==> config.mk <==
export PLATFORM = ihp-sg13g2
export DESIGN_NAME = dog_rom_arbiter
export DESIGN_NICKNAME = d
export VERILOG_FILES = /design/src/rtl/dog_rom_arbiter.sv
export SDC_FILE = /design/constraint.sdc
export NUM_CORES = 1
export LEC_CHECK = 0
export BUFFER_PORTS_ARGS = -buffer_cell sg13g2_buf_2
export CORE_UTILIZATION = 40
export DETAILED_ROUTE_END_ITERATION = 10
export GPL_ROUTABILITY_DRIVEN = 0
export PLACE_DENSITY = 0.72
export SLEW_MARGIN = 30
export SYNTH_ARGS = -nofsm -noshare
export SYNTH_HDL_FRONTEND = slang
export SYNTH_SLANG_ARGS = --single-unit
==> constraint.sdc <==
create_clock -name clk60MHz -period 3.5 [get_ports clk60MHz]
set_input_delay 1.05 -clock clk60MHz [delete_from_list [all_inputs] [get_ports clk60MHz]]
set_output_delay 1.05 -clock clk60MHz [all_outputs]
set_load 0.02 [all_outputs]
==> src/rtl/dog_rom_arbiter.sv <==
// Round-robin arbiter sharing one synchronous dog sprite ROM among N_REQ pixel requesters.
// A one-hot tag pipe follows each read so the returning data is steered back to its requester.
module dog_rom_arbiter #(
  parameter int N_REQ   = 4,
  parameter int ADDR_W  = 14,
  parameter int DATA_W  = 12,
  parameter int ROM_LAT = 1
) (
  input  logic                      clk60MHz,
  input  logic                      rst_n,
  input  logic [N_REQ-1:0]          req,
  input  logic [N_REQ*ADDR_W-1:0]   req_addr,
  output logic [N_REQ-1:0]          gnt,
  output logic [ADDR_W-1:0]         rom_addr,
  output logic                      rom_en,
  input  logic [DATA_W-1:0]         rom_rgb,
  output logic [DATA_W-1:0]         rsp_rgb,
  output logic [N_REQ-1:0]          rsp_valid
);

  localparam int LAST_W = (N_REQ > 1) ? $clog2(N_REQ) : 1;

  // Handshake: req[i] is held with a stable req_addr slice until a rising edge
  // sees req[i] && gnt[i]; that edge accepts the read and the requester may then
  // drop req or present a new address. Each accepted read yields exactly one
  // rsp_valid[i] pulse 2+ROM_LAT cycles later, in grant order.

  logic [LAST_W-1:0] last;
  logic [LAST_W-1:0] win_idx;
  logic [LAST_W-1:0] cidx;
  logic              any_gnt;
  int                cand;

  logic [N_REQ-1:0]  tag_q [ROM_LAT+1];

  // Search starts just after the most recent winner and wraps modulo N_REQ.
  always_comb begin
    gnt     = '0;
    win_idx = last;
    any_gnt = 1'b0;
    cand    = 0;
    cidx    = '0;
    for (int i = 1; i <= N_REQ; i++) begin
      cand = int'(last) + i;
      if (cand >= N_REQ) cand = cand - N_REQ;
      cidx = LAST_W'(cand);
      if (!any_gnt && req[cidx]) begin
        any_gnt = 1'b1;
        win_idx = cidx;
      end
    end
    if (any_gnt) gnt[win_idx] = 1'b1;
  end

  always_ff @(posedge clk60MHz or negedge rst_n) begin
    if (!rst_n) begin
      last     <= LAST_W'(N_REQ - 1);
      rom_en   <= 1'b0;
      rom_addr <= '0;
    end else begin
      rom_en <= any_gnt;
      if (any_gnt) begin
        last     <= win_idx;
        rom_addr <= req_addr[win_idx*ADDR_W +: ADDR_W];
      end
    end
  end

  // Stage 0 lines up with rom_en; the last stage lines up with rom_rgb.
  always_ff @(posedge clk60MHz or negedge rst_n) begin
    if (!rst_n) begin
      for (int i = 0; i <= ROM_LAT; i++) tag_q[i] <= '0;
    end else begin
      tag_q[0] <= gnt;
      for (int i = 1; i <= ROM_LAT; i++) tag_q[i] <= tag_q[i-1];
    end
  end

  always_ff @(posedge clk60MHz or negedge rst_n) begin
    if (!rst_n) begin
      rsp_rgb   <= '0;
      rsp_valid <= '0;
    end else begin
      rsp_valid <= tag_q[ROM_LAT];
      if (|tag_q[ROM_LAT]) rsp_rgb <= rom_rgb;
    end
  end

endmodule

Word level (Yosys, flattened, before mapping):

Index checks and enable logic that the tools add are counted.

* output and inout bits: 35
* register bits: 41
* word-level logic and storage cells: 58

* shift operators: 1
* add/sub/neg operators: 8
* multipliers: 1
* $lt $le $gt $ge: 10
* reductions and logical operators: 8
* multiplexer cells: 23

Operators by type and width (number)
* variable part select 56 x 7 -> 14 bit: 1
* two-way mux 2 bit: 8
* < comparator 2 x 3 -> 1 bit, second input constant: 5
* >= comparator 3 bit, second input constant: 3
* two-way mux 1 bit: 9
* binary-select mux 1 bit (select 2 bit): 4
* subtractor 2 x 1 -> 2 bit, second input constant: 4
* adder 2 x 2 -> 3 bit, second input constant: 2
* multiplier 2 x 3 -> 5 bit, second input constant: 1
* adder 2 x 3 -> 4 bit, second input constant: 1
* >= comparator 4 x 3 -> 1 bit, second input constant: 1
* logical AND 1 bit: 4
* two-way mux 4 bit: 1
* OR reduction 4 bit: 1
* adder 2 x 1 -> 3 bit, second input constant: 1
* logical NOT 1 bit: 3
* demux 1 bit (select 2 bit): 1
* >= comparator 2 x 1 -> 1 bit, second input constant: 1

Logic depth before layout (Yosys ltp):

Gate-level depths: netlist of the first run.

* depth in word-level cells: 20
* depth in mapped cells: 9

Worst setup path after synthesis of the first run:

Ideal clock, no wire load.

* kind: input port to output port
* start: input port req[1]
* end: output port gnt[1]
* arrival time: 1716 ps
* slack: 734 ps
* stages on the path: 7
* data required time: 2450 ps
* cell sequence: and2_1 buf_4 o21ai_1 nand3_1 buf_4 buf_4 and3_1

* cells in the longest elaborated chain, start to end: 17
* elaborated cells between the ends (all ways): 28
* classes of those cells: order compare (2); mux (19); reduce/logical (7)

RTL lines
* start: declaration: line 11 `input logic [N_REQ-1:0] req,`
* binary-select mux 1 bit (select 2 bit): line 47 `if (!any_gnt && req[cidx]) begin`
* two-way mux 1 bit (not written as such): line 47
* two-way mux 1 bit: line 47
* logical NOT 1 bit: line 47
* logical AND 1 bit: line 47
* two-way mux 1 bit: line 47
* logical NOT 1 bit: line 47
* logical AND 1 bit: line 47
* two-way mux 1 bit: line 47
* logical NOT 1 bit: line 47
* logical AND 1 bit: line 47
* two-way mux 2 bit: line 47
* < comparator 2 x 3 -> 1 bit (not written as such) or >= comparator 2 x 1 -> 1 bit (tied branches): line 52 `if (any_gnt) gnt[win_idx] = 1'b1;`
* logical AND 1 bit (not written as such): line 52
* two-way mux 1 bit (not written as such): line 52
* demux 1 bit (select 2 bit): line 52
* two-way mux 4 bit (*): line 52
* end: declaration: line 13 `output logic [N_REQ-1:0] gnt,`

Mark *: on every way between the ends. The rest lies on a longest branch, timed or not. The select of a mux whose other input is x is not followed.

Final worst setup path of the first run:

* start: input port req[3]
* end: output port gnt[1]

The elaborated chain is that of the path after synthesis.

==> results.py, run 1 <==
metrics = {
    "status": {
        "status": "complete, no violations",
    },
    "placement": {
        "place_area_mm2": 0.005343,
        "io_buffers": 108,
        "dp_hpwl_mm": 9.013,
    },
    "logic_synthesis": {
        "syn_avg_cell_area_um2": 15.98,
        "yosysSeqAreaShare_pct": 45.40,
        "syn-num-nets": 351,
        "yosysUniqueCellTypes": 26,
        "syn-cell-area_mm2": 0.004425,
        "ys_ff_latch": 41,
        "ys_warn_count": 1,
        "synthCells": 277,
        "ys.flop_type": "dfrbpq_1",
    },
    "floorplanning": {
        "core_mm2": 0.01068,
        "io_pins": 109,
        "die_w_um": 140.2,
        "start_util_pct": 41.44,
        "dieArea_mm2": 0.01965,
        "tap_cells": 0,
        "die_y_um": 140.2,
        "row_count": 27,
    },
    "routing": {
        "drc": 0,
        "wl_per_cell_um": 26.76,
        "drt_first_iter_violations": 139,
        "first_pass_iters": 4,
        "vias": 2467,
        "wl_mm": 10.97,
        "antenna_left": 0,
        "via_per_inst": 6.017,
    },
    "clock_tree": {
        "cts_setup_buffers": 0,
        "ctsHoldBuffers": 0,
        "cts_buffers": 9,
        "clock_latency_ns": 0.22,
        "clock_sinks": 41,
        "cts_tree": "done",
        "cts_buffer_depth": 2,
        "cts.reportedPaths.clkPinSlew_ns": 0.04,
        "htree_levels": 3,
        "cts_resized": 0,
        "root_buffer": "buf_4",
    },
    "hold_path": {
        "hp-class": "reg2reg",
        "hold_end": "tag_q[3]$_DFF_PN0_",
        "min_from": "tag_q[7]$_DFF_PN0_",
        "worstHoldPathCells": 0,
    },
    "worst_setup_path": {
        "critPathMaxFanout": 8,
        "start_kind": "input port",
        "critPathSlowestCell": "nand3_1",
        "reg2reg_to": "rom_addr[12]$_DFFE_PN0P_",
        "reg2reg_setup_slack_ns": 1.97,
        "crit_required_ns": 2.45,
        "crit_chain": "buf_2, buf_1, and2_1, o21ai_1, nand3_1, and3_1, buf_2",
        "crit_arrival_ns": 1.96,
        "critical_path.endpoint_type": "output port",
        "reg2regPathDepth": 7,
        "critical_path_class": "in2out",
        "cp_slowest_stage_delay_ns": 0.21,
        "path_common_cell": "buf_2",
        "r2r-start": "last[0]$_DFFE_PN1P_",
    },
    "timing": {
        "tightest_slew_ns": 0.5296,
        "drv_slew": 0,
        "clock.fmax_ghz": 0.3321,
        "final.setup.tns_ns": 0,
        "final-hold-violation-count": 0,
        "slew_headroom_pct": 78.88,
        "rsz0062_at_grt": "false",
        "setup_viol": 0,
        "fin_skew_ns": 0.005727,
        "drv_fanout": 0,
        "hold_ws_ns": 0.1904,
        "finalCritPeriodShare_pct": 86.04,
        "min_period_ns": 3.011,
    },
    "layout": {
        "nFillCells": 653,
        "utilization_pct": 51.61,
        "regArea_mm2": 0.002009,
        "diodes": 0,
        "nNetsFinal": 479,
        "area_growth_pct": 24.56,
        "multi_input_area_mm2": 0.001927,
        "drive_gt1_share_pct": 30.98,
        "design_area_mm2": 0.005512,
    },
    "run": {
        "drv_cap": 0,
    },
    "pwr": {
        "p_per_area_mw_per_mm2": 370.0,
        "power.leakage_nw": 346.7,
        "irDropWorstVdd_uv": 4271,
    },
    "global_routing": {
        "grt_antenna_before_repair": 0,
        "grt_max_degree": 9,
        "gr-usage-all-layers_pct": 7.655,
        "grt_first_pass_wirelength_mm": 16.93,
        "grt_pass1_vias": 2632,
        "overflow": 0,
    },
}
-- stage by stage --
stage	setup slack, ns	std cells	total power [mW]
after floorplan	0.7345	277	1.596
after global placement	0.5147	394	1.823
after detailed placement	0.4915	394	1.842
after CTS	0.4873	410	2.055
after global routing	0.3780	410	2.166
final	0.4887	410	2.040
-- cell usage in the layout, fill, tap and decap left out, drive strengths merged --
| cell type | Yosys | layout |
|---|---|---|
| nand3 | 3 | 3 |
| a221oi | 4 | 4 |
| and3 | 5 | 5 |
| nor2b | 12 | 12 |
| dfrbpq | 41 | 41 |
| or2 | 2 | 2 |
| and2 | 15 | 15 |
| nand2b | 2 | 2 |
| nor2 | 3 | 3 |
| mux2 | 12 | 12 |
| a21o | 2 | 2 |
| inv | 31 | 38 |
| o21ai | 31 | 31 |
| nand4 | 30 | 30 |
| nand2 | 3 | 3 |
| nor4 | 2 | 2 |
| or3 | 2 | 2 |
| buf | 26 | 152 |
| a22oi | 24 | 24 |
| nor3 | 2 | 2 |
| a21oi | 25 | 25 |
-- synthesized netlist by cell type (3+ instances only) --
| cell | count | area (um2) |
|---|---|---|
| a221oi_1 | 4 | 58.06 |
| a22oi_1 | 24 | 260.4 |
| dfrbpq_1 | 41 | 2009 |
| buf_4 | 7 | 101.6 |
| o21ai_1 | 31 | 281.2 |
| nand3_1 | 3 | 27.22 |
| a21oi_1 | 16 | 145.2 |
| nor2_1 | 3 | 21.77 |
| mux2_1 | 12 | 217.7 |
| nand2_1 | 3 | 21.77 |
| buf_1 | 9 | 65.32 |
| buf_8 | 4 | 94.35 |
| nand4_1 | 30 | 326.6 |
| a21oi_2 | 9 | 130.6 |
| and2_1 | 15 | 136.1 |
| and3_1 | 5 | 63.50 |
| inv_1 | 30 | 163.3 |
| nor2b_1 | 12 | 108.9 |
| buf_2 | 6 | 54.43 |
-- worst max-delay path: cells and delay by family --
kind,cells,cell delay (ns)
AO/OA/AOI/OAI,1,0.11
buffers and inverters,3,0.30
AND/OR/NAND/NOR,3,0.51
-- per-layer routing --
metal | vias to the layer above | routed length (um) | track usage [%]
Metal1 | 1287 | - | -
Metal2 | 1108 | 5483 | 18.52
Metal3 | 70 | 5111 | 12.67
Metal4 | 2 | 361 | 0.1188
Metal5 | - | 16 | 0
-- flip-flops by register name, summed over array words and instances, names as in the netlist --
signal and cells:
rsp_valid 4, rom_addr 14, rsp_rgb 12, last 2
tag_q 8, rom_en 1
-- final cells by class --
class / instances / share of cell area, %
inverters: 31 / 3.160
repair buffers: 143 / 22.38
clock buffers: 9 / 2.370
flip-flops and latches: 41 / 36.44
clock inverters: 7 / 0.6912
multi-input cells: 179 / 34.96
-- worst max path at each step --
stage	from	endpoint	slack, ns	cells past startpoint
after global placement	req[2]	gnt[0]	0.51	6
after global routing	req[2]	gnt[0]	0.38	6
after CTS	req[2]	gnt[0]	0.49	6
after detailed placement	req[2]	gnt[0]	0.49	6
after floorplan	req[1]	gnt[1]	0.73	7
final	req[3]	gnt[1]	0.49	7
-- power by group --
group / switching (mW) / internal (mW)
registers: 0.0665 / 0.925
clock network: 0.104 / 0.100
logic: 0.493 / 0.350
total: 0.664 / 1.38
-- logic make-up (layout without fill, tap and decap cells) --
logic type,count (synthesis),count (layout),share of synthesized area [%]
AOI/OAI and AO/OA,86,86,20.36
buffers and inverters,57,190,11.07
DFF,41,41,45.40
muxes,12,12,4.921
and+or+nand+nor,81,81,18.25
Note: power is estimated with default switching activity, not from simulation.
==> inputs of run 2 (changes only) <==
Settings changed: REMOVE_ABC_BUFFERS set to 1.
==> results.py, run 2 (synthesized netlist as in run 1, its figures left out) <==
metrics = {
    "timing": {
        "setup_viol": 0,
        "final.setup.tns_ns": 0,
        "finalCritPeriodShare_pct": 84.53,
        "drv_slew": 0,
        "min_period_ns": 2.959,
        "fin_skew_ns": 0.002535,
        "slew_headroom_pct": 78.42,
        "hold_ws_ns": 0.1959,
        "final-hold-violation-count": 0,
        "tightest_slew_ns": 0.5412,
        "clock.fmax_ghz": 0.3380,
        "rsz0062_at_grt": "false",
        "drv_fanout": 0,
        "setup_slack_ns": 0.5414,
    },
    "worst_setup_path": {
        "crit_required_ns": 2.45,
        "critPathMaxFanout": 8,
        "critical_path_class": "in2out",
        "crit_arrival_ns": 1.91,
        "critical_path.endpoint_type": "output port",
        "start_kind": "input port",
    },
    "global_routing": {
        "use_metal2_pct": 18.47,
        "grt_max_degree": 9,
        "grt_pass1_vias": 2556,
        "overflow": 0,
        "metal3_usage_pct": 12.36,
        "grt_antenna_before_repair": 0,
        "gr-usage-all-layers_pct": 7.531,
        "grt_first_pass_wirelength_mm": 16.57,
        "use_metal4_pct": 0,
        "grt_most_used_layer": "Metal2",
    },
    "layout": {
        "layout.cells.most_common": "buf_2",
        "utilization_pct": 51.82,
        "diodes": 0,
        "finalNonFillerCells": 413,
        "drive_gt1_share_pct": 30.75,
        "regMostFlops": "rom_addr",
        "largest_reg_flops": 14,
        "nFillCells": 648,
        "nNetsFinal": 482,
        "top_regs": "rom_addr (14), rsp_rgb (12), tag_q (8)",
        "final_cell_mix": "buf_2, dfrbpq_1, buf_1",
        "area_growth_pct": 25.05,
    },
    "floorplanning": {
        "io_pins": 109,
        "dieArea_mm2": 0.01965,
        "die_w_um": 140.2,
        "core_mm2": 0.01068,
        "start_util_pct": 41.44,
        "die_y_um": 140.2,
        "tap_cells": 0,
        "row_count": 27,
    },
    "placement": {
        "io_buffers": 108,
        "dp_hpwl_mm": 9.114,
        "dpl.cell_count": 397,
        "dpl_worst_slack_ns": 0.5565,
    },
    "routing": {
        "drt_first_iter_violations": 155,
        "first_pass_iters": 4,
        "drc": 0,
        "antenna_left": 0,
        "vias": 2472,
        "wl_mm": 11.03,
        "wl_per_cell_um": 26.70,
        "via_per_inst": 5.985,
    },
    "clock_tree": {
        "root_buffer": "buf_4",
        "ctsHoldBuffers": 0,
        "cts.reportedPaths.clkPinSlew_ns": 0.04,
        "cts_buffer_depth": 2,
        "htree_levels": 3,
        "clock_sinks": 41,
        "cts_buffers": 9,
        "clock_latency_ns": 0.22,
        "cts_tree": "done",
        "cts_resized": 0,
        "cts_setup_buffers": 0,
    },
    "hold_path": {
        "hp-class": "reg2reg",
    },
    "pwr": {
        "power_frac_clock_pct": 10.0,
        "p_per_area_mw_per_mm2": 369.7,
        "irDropWorstVdd_uv": 3755,
        "combinationalPowerShare_pct": 41.6,
        "switchingPower_mw": 0.6664,
        "switching_share_pct": 32.57,
        "seqPwrFrac_pct": 48.4,
        "intPower_mw": 1.379,
        "power.leakage_nw": 348.6,
    },
    "status": {
        "status": "complete, no violations",
    },
    "run": {
        "drv_cap": 0,
    },
}
-- run 2: cell types whose count changed in the layout (fill, tap and decap cells not counted), sizes merged --
| cell | change |
|---|---|
| buf | +3 |
-- run 2: worst paths after layout --
path	from	to	slack, ns	cells after the start
max in group asynchronous	rst_n	rom_addr[4]$_DFFE_PN0P_	1.98	3
max	req[2]	gnt[1]	0.54	6
min	tag_q[7]$_DFF_PN0_	tag_q[3]$_DFF_PN0_	0.20	0
min reg2reg	tag_q[7]$_DFF_PN0_	tag_q[3]$_DFF_PN0_	0.20	0
min in group asynchronous	rst_n	tag_q[3]$_DFF_PN0_	1.04	1
max reg2reg	last[0]$_DFFE_PN1P_	rom_addr[10]$_DFFE_PN0P_	1.96	8
-- run 2: layout make-up --
| class | count | area [um2] | share of cell area [%] |
|---|---|---|---|
| Multi-Input combinational cell | 179 | 1927 | 34.82 |
| Timing Repair Buffer | 146 | 1256 | 22.69 |
| Clock buffer | 9 | 130.6 | 2.361 |
| Sequential cell | 41 | 2009 | 36.30 |
| Clock inverter | 7 | 38.10 | 0.6885 |
| Inverter | 31 | 174.2 | 3.148 |
-- run 2: worst max-delay path, cell delays in order --
cell    delay (ns)
buf_2         0.09
or2_1         0.15
nor2_1        0.25
inv_1         0.15
and3_1        0.12
buf_2         0.10
-- run 2: through the flow --
step | power, mW | cell area, um2
final | 2.046 | 5534
after global routing | 2.170 | 5534
after CTS | 2.059 | 5534
after detailed placement | 1.847 | 5365
after global placement | 1.827 | 5365
after floorplan | 1.511 | 4110
-- run 2: power by group through the flow --
stage	clock [mW]	sequential, mW	combinational [mW]
final	0.206	0.989	0.851
after CTS	0.212	0.990	0.856
after global placement	0	0.990	0.837
after floorplan	0	1.10	0.410
after global routing	0.230	1.01	0.934
after detailed placement	0	0.995	0.852
-- run 2: routing by layer --
metal   up-vias  routed length [um]
Metal2     1098                5503
Metal3       75                5128
Metal4        2                 372
Metal5        -                  24
Metal1     1297                   -
==> inputs of run 3 (changes only) <==
Clock period 3.5 ns to 2.9 ns, I/O delays scaled along.
==> results.py, run 3 (synthesized netlist as in run 1, its figures left out) <==
metrics = {
    "worst_setup_path": {
        "cp_top_family": "simple AND/OR/NAND/NOR gates",
        "crit_arrival_ns": 1.71,
        "crit_required_ns": 2.03,
        "critical_path_class": "in2out",
        "reg2reg_to": "rom_addr[4]$_DFFE_PN0P_",
        "critPathMaxFanout": 8,
        "critPathBufInv": 2,
        "critical_path.endpoint_type": "output port",
        "r2r-start": "last[0]$_DFFE_PN1P_",
        "reg2reg_setup_slack_ns": 1.35,
        "reg2regPathDepth": 8,
        "path_common_cell": "buf_2",
        "cp_slowest_stage_delay_ns": 0.24,
        "critPathSlowestCell": "nand3_1",
        "crit_chain": "buf_2, or2_1, nand3_1, nand2_1, and3_1, buf_2",
        "start_kind": "input port",
    },
    "timing": {
        "final.setup.tns_ns": 0,
        "tightest_slew_ns": 0.4949,
        "fin_skew_ns": 0.005072,
        "min_period_ns": 2.579,
        "rsz0062_at_grt": "false",
        "setup_slack_ns": 0.3209,
        "slew_headroom_pct": 80.26,
        "setup_viol": 0,
        "clock.fmax_ghz": 0.3877,
        "drv_slew": 0,
        "final-hold-violation-count": 0,
        "hold_ws_ns": 0.1963,
        "drv_fanout": 0,
        "finalCritPeriodShare_pct": 88.93,
    },
    "floorplanning": {
        "start_util_pct": 41.44,
        "tap_cells": 0,
        "die_w_um": 140.2,
        "die_y_um": 140.2,
        "core_mm2": 0.01068,
        "dieArea_mm2": 0.01965,
        "row_count": 27,
        "io_pins": 109,
    },
    "pwr": {
        "irDropWorstVdd_uv": 3870,
        "fin_total_pwr_mw": 2.472,
        "p_per_area_mw_per_mm2": 446.8,
        "power.leakage_nw": 347.1,
    },
    "placement": {
        "dpl_worst_slack_ns": 0.3238,
        "io_buffers": 108,
        "dp_hpwl_mm": 9.201,
        "dpl.cell_count": 397,
    },
    "hold_path": {
        "hold_end": "tag_q[2]$_DFF_PN0_",
        "hp-class": "reg2reg",
        "worstHoldPathCells": 0,
        "min_from": "tag_q[6]$_DFF_PN0_",
    },
    "clock_tree": {
        "clock_latency_ns": 0.23,
        "root_buffer": "buf_4",
        "cts_setup_buffers": 0,
        "cts_tree": "done",
        "cts_buffers": 9,
        "htree_levels": 3,
        "cts_resized": 0,
        "cts.reportedPaths.clkPinSlew_ns": 0.04,
        "ctsHoldBuffers": 0,
        "clock_sinks": 41,
        "cts_buffer_depth": 2,
    },
    "global_routing": {
        "overflow": 0,
        "grt_first_pass_wirelength_mm": 16.89,
        "grt_antenna_before_repair": 0,
        "grt_pass1_vias": 2578,
        "grt_max_degree": 9,
        "gr-usage-all-layers_pct": 7.691,
    },
    "layout": {
        "drive_gt1_share_pct": 30.75,
        "area_growth_pct": 25.05,
        "layout.cells.most_common": "buf_2",
        "finalNonFillerCells": 413,
        "nNetsFinal": 482,
        "diodes": 0,
        "final_cell_mix": "buf_2, dfrbpq_1, buf_1",
        "largest_reg_flops": 14,
        "top_regs": "rom_addr (14), rsp_rgb (12), tag_q (8)",
        "regMostFlops": "rom_addr",
    },
    "status": {
        "status": "complete, no violations",
    },
    "routing": {
        "drt-metal2-wl_mm": 5.618,
        "first_pass_iters": 4,
        "drt_first_iter_violations": 128,
        "drc": 0,
        "vias": 2490,
        "wl_mm": 11.14,
        "via_per_inst": 6.029,
        "metal4WireLength_um": 179,
        "routed-wl-metal3_mm": 5.339,
        "antenna_left": 0,
        "wl_per_cell_um": 26.97,
    },
    "run": {
        "drv_cap": 0,
    },
}
==> run 3: worst reg2reg max path: cells and delay by family (launching register included) <==
| kind | cells | stage delay, ns |
|---|---|---|
| compound gates | 3 | 0.30 |
| buf+inv | 3 | 0.60 |
| flops | 1 | 0.23 |
| simple gates | 2 | 0.31 |
==> run 3: worst max-delay path by stage <==
stage / start / endpoint / cells after the start
global route: req[1] / gnt[1] / 6
detailed placement: req[0] / gnt[1] / 6
CTS: req[0] / gnt[1] / 6
floorplan: req[1] / gnt[1] / 4
finish: req[0] / gnt[1] / 6
global placement: req[1] / gnt[1] / 6
==> run 3: layout make-up <==
type	instances	area [um2]
fillers	642	5146
flip-flops and latches	41	2009
multi-input cells	179	1927
repair buffers	146	1256
inverters	31	174.2
clock buffers	9	130.6
clock inverters	7	38.10
==> run 3: layer usage <==
metal   global-route usage, %  share of wire (%)  vias to the layer above
Metal5                      0                  0                        -
Metal4                      0                1.6                        0
Metal3                  12.97                 48                       53
Metal2                  18.40                 50                     1142
Metal1                      -                  -                     1295
==> run 3: power breakdown <==
group / internal, mW / total (mW) / switching [mW]
clock network: 0.121 / 0.253 / 0.131
registers: 1.12 / 1.19 / 0.0768
logic: 0.424 / 1.03 / 0.602
total: 1.66 / 2.47 / 0.810
==> run 3: metrics by stage <==
| step | utilization, % | area, um2 |
|---|---|---|
| finish | 51.82 | 5534 |
| global route | 51.82 | 5534 |
| CTS | 51.82 | 5534 |
| detailed placement | 50.24 | 5365 |
| global placement | 50.24 | 5365 |
| floorplan | - | 4110 |
